$ cat config.mk
export PLATFORM = ihp-sg13g2
export DESIGN_NAME = alu_sched
export DESIGN_NICKNAME = d
export VERILOG_FILES = /design/src/rtl/alu_sched.sv
export SDC_FILE = /design/constraint.sdc
export NUM_CORES = 1
export LEC_CHECK = 0
export ABC_AREA = 1
export BUFFER_PORTS_ARGS = -buffer_cell sg13g2_buf_2
export CORE_MARGIN = 24
export CORE_UTILIZATION = 34
export DETAILED_ROUTE_END_ITERATION = 16
export PLACE_DENSITY = 0.63
export SYNTH_ARGS = -nofsm -noshare
export SYNTH_HDL_FRONTEND = slang
export SYNTH_SLANG_ARGS = --single-unit
$ cat constraint.sdc
create_clock -name clk -period 2.12 [get_ports clk]
set_input_delay 0.424 -clock clk [delete_from_list [all_inputs] [get_ports clk]]
set_output_delay 0.424 -clock clk [all_outputs]
set_load 0.02 [all_outputs]
$ cat src/rtl/alu_sched.sv
// alu_sched: round-robin front end that shares one combinational 16-bit ALU between two ports.
// Operands are registered and held for a per-op settle window; div/mod by zero never reaches the ALU.
module alu_sched #(
  parameter int MULDIV_CYCLES = 4
) (
  input  logic        clk,
  input  logic        reset,
  input  logic [1:0]  req_valid,
  output logic [1:0]  req_ready,
  input  logic [2:0]  req_op0,
  input  logic [2:0]  req_op1,
  input  logic [15:0] req_a0,
  input  logic [15:0] req_b0,
  input  logic [15:0] req_a1,
  input  logic [15:0] req_b1,
  output logic        rsp_valid,
  input  logic        rsp_ready,
  output logic        rsp_id,
  output logic [15:0] rsp_result,
  output logic        rsp_zero,
  output logic        rsp_carry,
  output logic        rsp_divz,
  output logic [15:0] alu_tmp1,
  output logic [15:0] alu_tmp2,
  output logic [2:0]  alu_op,
  output logic        alu_enable,
  input  logic [15:0] alu_result,
  input  logic        alu_zero,
  input  logic        alu_carry
);
  localparam logic [1:0] IDLE = 2'd0, EXEC = 2'd1, DONE = 2'd2;

  logic [1:0]  state;
  logic [3:0]  cnt;
  logic        last_grant, divz;
  logic        grant, accept, sel_divz, sel_slow;
  logic [2:0]  sel_op;
  logic [15:0] sel_a, sel_b;

  always_comb begin
    grant    = (req_valid == 2'b11) ? ~last_grant : req_valid[1];
    sel_op   = grant ? req_op1 : req_op0;
    sel_a    = grant ? req_a1  : req_a0;
    sel_b    = grant ? req_b1  : req_b0;
    sel_divz = (sel_op == 3'b011 || sel_op == 3'b100) && (sel_b == 16'd0);
    // A zero-divisor op is resolved locally, so it gets the short settle window.
    sel_slow = (sel_op == 3'b010 || sel_op == 3'b011 || sel_op == 3'b100) && !sel_divz;
  end

  assign req_ready  = (state == IDLE) ? (req_valid & (grant ? 2'b10 : 2'b01)) : 2'b00;
  assign accept     = |req_ready;
  assign alu_enable = (state == EXEC);
  assign rsp_valid  = (state == DONE);

  always_ff @(posedge clk or posedge reset) begin
    if (reset) begin
      state      <= IDLE;
      cnt        <= 4'd0;
      last_grant <= 1'b1;
      divz       <= 1'b0;
      alu_tmp1   <= 16'd0;
      alu_tmp2   <= 16'd0;
      alu_op     <= 3'b000;
      rsp_id     <= 1'b0;
      rsp_result <= 16'd0;
      rsp_zero   <= 1'b0;
      rsp_carry  <= 1'b0;
      rsp_divz   <= 1'b0;
    end else begin
      case (state)
        IDLE: if (accept) begin
          alu_tmp1   <= sel_a;
          alu_tmp2   <= sel_divz ? 16'd1 : sel_b;
          alu_op     <= sel_op;
          rsp_id     <= grant;
          last_grant <= grant;
          divz       <= sel_divz;
          cnt        <= sel_slow ? 4'(MULDIV_CYCLES - 1) : 4'd0;
          state      <= EXEC;
        end
        EXEC: if (cnt != 4'd0) begin
          cnt <= cnt - 4'd1;
        end else begin
          rsp_result <= divz ? 16'd0 : alu_result;
          rsp_zero   <= divz ? 1'b1  : alu_zero;
          rsp_carry  <= divz ? 1'b0  : alu_carry;
          rsp_divz   <= divz;
          state      <= DONE;
        end
        DONE: if (rsp_ready) state <= IDLE;
        default: state <= IDLE;
      endcase
    end
  end
endmodule

==> reports/qor.yml <==
status: "finished with violations"
violations: "fanout limit"
skew_ns: 0.00373
place_hpwl_mm: 12.4
numClockSinks: 63
setup_tns_ns: 0
crit_required_ns: 1.70
cp-end-kind: "output pin"
reg2reg_setup_slack_ns: 0.65
critPathKind: "reg2out"
synth_fp_nets: 478
overflow: 0
h-tree-depth: 4
rsz0062_at_grt: "false"
grt_pass1_vias: 3295
cp_max_fo: 8
cts_tree: "built"
reg2reg_to: "alu_tmp1[11]"
fill_cells: 1053
die_y_um: 180
regToRegStartpoint: "last_grant"
start_kind: "flip-flop"
worstPathArrival_ns: 1.18
clk_pin_slew_worst_paths_ns: 0.03
root_buffer: "buf_4"
worst_pin_slew_ns: 0.237
core_mm2: 0.0169
seq_area_frac_synth_pct: 52.5
slew_headroom_pct: 90.5
synth_area_mm2: 0.00588
syn_inst: 385
tap-cell-count: 0
antenna_left: 0
post_cts_resize_count: 0
hold_viol_final: 0
gp_congestion: 0.566
dieArea_mm2: 0.0322
final-setup-viol-count: 0
yosys_warnings: 1
cts.path.max_buffers: 2
synth-seq-cells: 63
postSynthAreaPerCell_um2: 15.3
drt_iter0_drc: 124
wl_per_cell_um: 24.9
cp-startpoint: "last_grant"
final_util_pct: 45.8
initial_utilization_pct: 34.8
die_w_um: 180
row_count: 34
routed_wl_mm: 14.5
fin_area_mm2: 0.00774
via_count: 3016
cp-endpoint: "req_ready[1]"
grt_pass1_wl_mm: 21.6
synth_cell_types: 28
track_usage_pct: 6.11
timing.final.ws_setup_ns: 0.514
power_density_mw_per_mm2: 669
drv_cap: 0
ir_drop_uv: 6550
antennaDiodeCount: 0
cts_made_buffers: 17
antenna_found_initial: 0
holdBufCountCts: 0
slew_viol_final: 0
period_share_pct: 75.7
min_period_ns: 1.61
drv_fanout: 1
port_buffers: 151
firstDrtPassIters: 4
num_io_pins: 152
worstSkewPairLatency_ns: 0.32
max_freq_mhz: 623
preCtsSetupSlack_ns: 0.348
nets: 677
regArea_mm2: 0.00309
cts_setup_buffers: 0
vias_per_cell: 5.17
grt_max_degree: 17
syn2layout_area_growth_pct: 31.6
p_leak_nw: 615
r2r_cells: 10
multiInputGateArea_mm2: 0.00228
placedInstanceArea_mm2: 0.00734
worstHoldPathType: "in2reg"
post-route-drc-count: 0
drive_above_1_share_pct: 32.9
==> cells in the mapped netlist <==
cell      instances  area share (%)
nand2_2           8             1.5
buf_16            1            0.77
nand3_1           6            0.93
inv_4             1            0.19
and2_1            1            0.15
buf_8             5             2.0
nor2_2            6             1.1
xnor2_1           1            0.25
a21oi_2           3            0.74
nor3_2            1            0.28
nor3_1            5            0.77
a21oi_1           6            0.93
buf_4             1            0.25
a22oi_1           1            0.18
nor2_1           17             2.1
nand2b_1         34             5.2
inv_1            42             3.9
mux2_1            5             1.5
buf_2             6            0.93
buf_1             4            0.49
dfrbpq_1         63              52
o21ai_1          73              11
nand3b_1          1            0.22
inv_2             2            0.25
a21o_1            1            0.22
nor2b_1           2            0.31
nand2_1          88              11
nor2b_2           1            0.22
==> routing by layer <==
metal   wire (µm)  GRT usage [%]  vias up
Metal2       7290           14.1     1320
Metal4        170         0.0997        0
Metal3       7080           10.6       29
Metal5          0              0        -
Metal1          -              -     1667
==> cell usage in the layout (no fill, tap or decap), drive strengths merged <==
cell type and count:
buf 214, nand2 96, o21ai 73, dfrbpq 63, inv 46, nand2b 34, nor2 23, a21oi 9
nand3 6, nor3 6, mux2 5, nor2b 3, a21o 1, nand3b 1, xnor2 1, and2 1
a22oi 1
==> power breakdown <==
group          internal (W)  total, W  switching (W)
Combinational      0.000688   0.00172        0.00104
Sequential          0.00238   0.00257       0.000189
Clock              0.000568  0.000887       0.000318
==> kinds of logic after synthesis <==
kind of cell	Yosys count	share of synthesized area, %
flops	63	52.5
xor+xnor	1	0.247
simple gates	170	23.7
mux	5	1.54
compound gates	84	13.3
buf+inv	62	8.76
==> registers in the layout, indices dropped and copies added (netlist names) <==
signal / flops
state: 2
alu_tmp1: 16
cnt: 4
rsp_result: 16
divz: 1
alu_tmp2: 16
alu_op: 3
rsp_carry: 1
rsp_zero: 1
rsp_id: 1
last_grant: 1
rsp_divz: 1
==> layout make-up <==
type	count	area share (%)
sequential	63	39.9
multi-input combinational	260	29.5
timing repair buffer	197	22.2
clock buffer	17	5.06
inverter	45	3.28
clock inverter	1	0.0703
==> how the worst min path moves through the flow <==
stage | start | endpoint | slack [ns] | cells past startpoint
2_1_floorplan | cnt[3] | cnt[3] | 0.26 | 2
3_3_place_gp | cnt[3] | cnt[3] | 0.28 | 2
3_5_place_dp | alu_tmp2[14] | alu_tmp2[14] | 0.28 | 2
4_1_cts | alu_result[7] | rsp_result[7] | 0.25 | 3
5_1_grt | alu_result[7] | rsp_result[7] | 0.22 | 3
6_report | alu_carry | rsp_carry | 0.26 | 3
==> stage by stage <==
step,hold slack [ns],std cells,total power [W]
2_1_floorplan,0.259,385,0.00364
3_3_place_gp,0.277,565,0.00431
3_5_place_dp,0.282,565,0.00434
4_1_cts,0.247,583,0.00524
5_1_grt,0.221,583,0.00551
6_report,0.264,583,0.00518
==> worst max-delay path, stage by stage (launching register included) <==
cell and delay (ns):
dfrbpq_1 0.20, inv_4 0.04, nand2_2 0.07, nand2_2 0.12, buf_1 0.14, nor3_2 0.15, buf_2 0.15
Power figures use the tool's default switching activity.
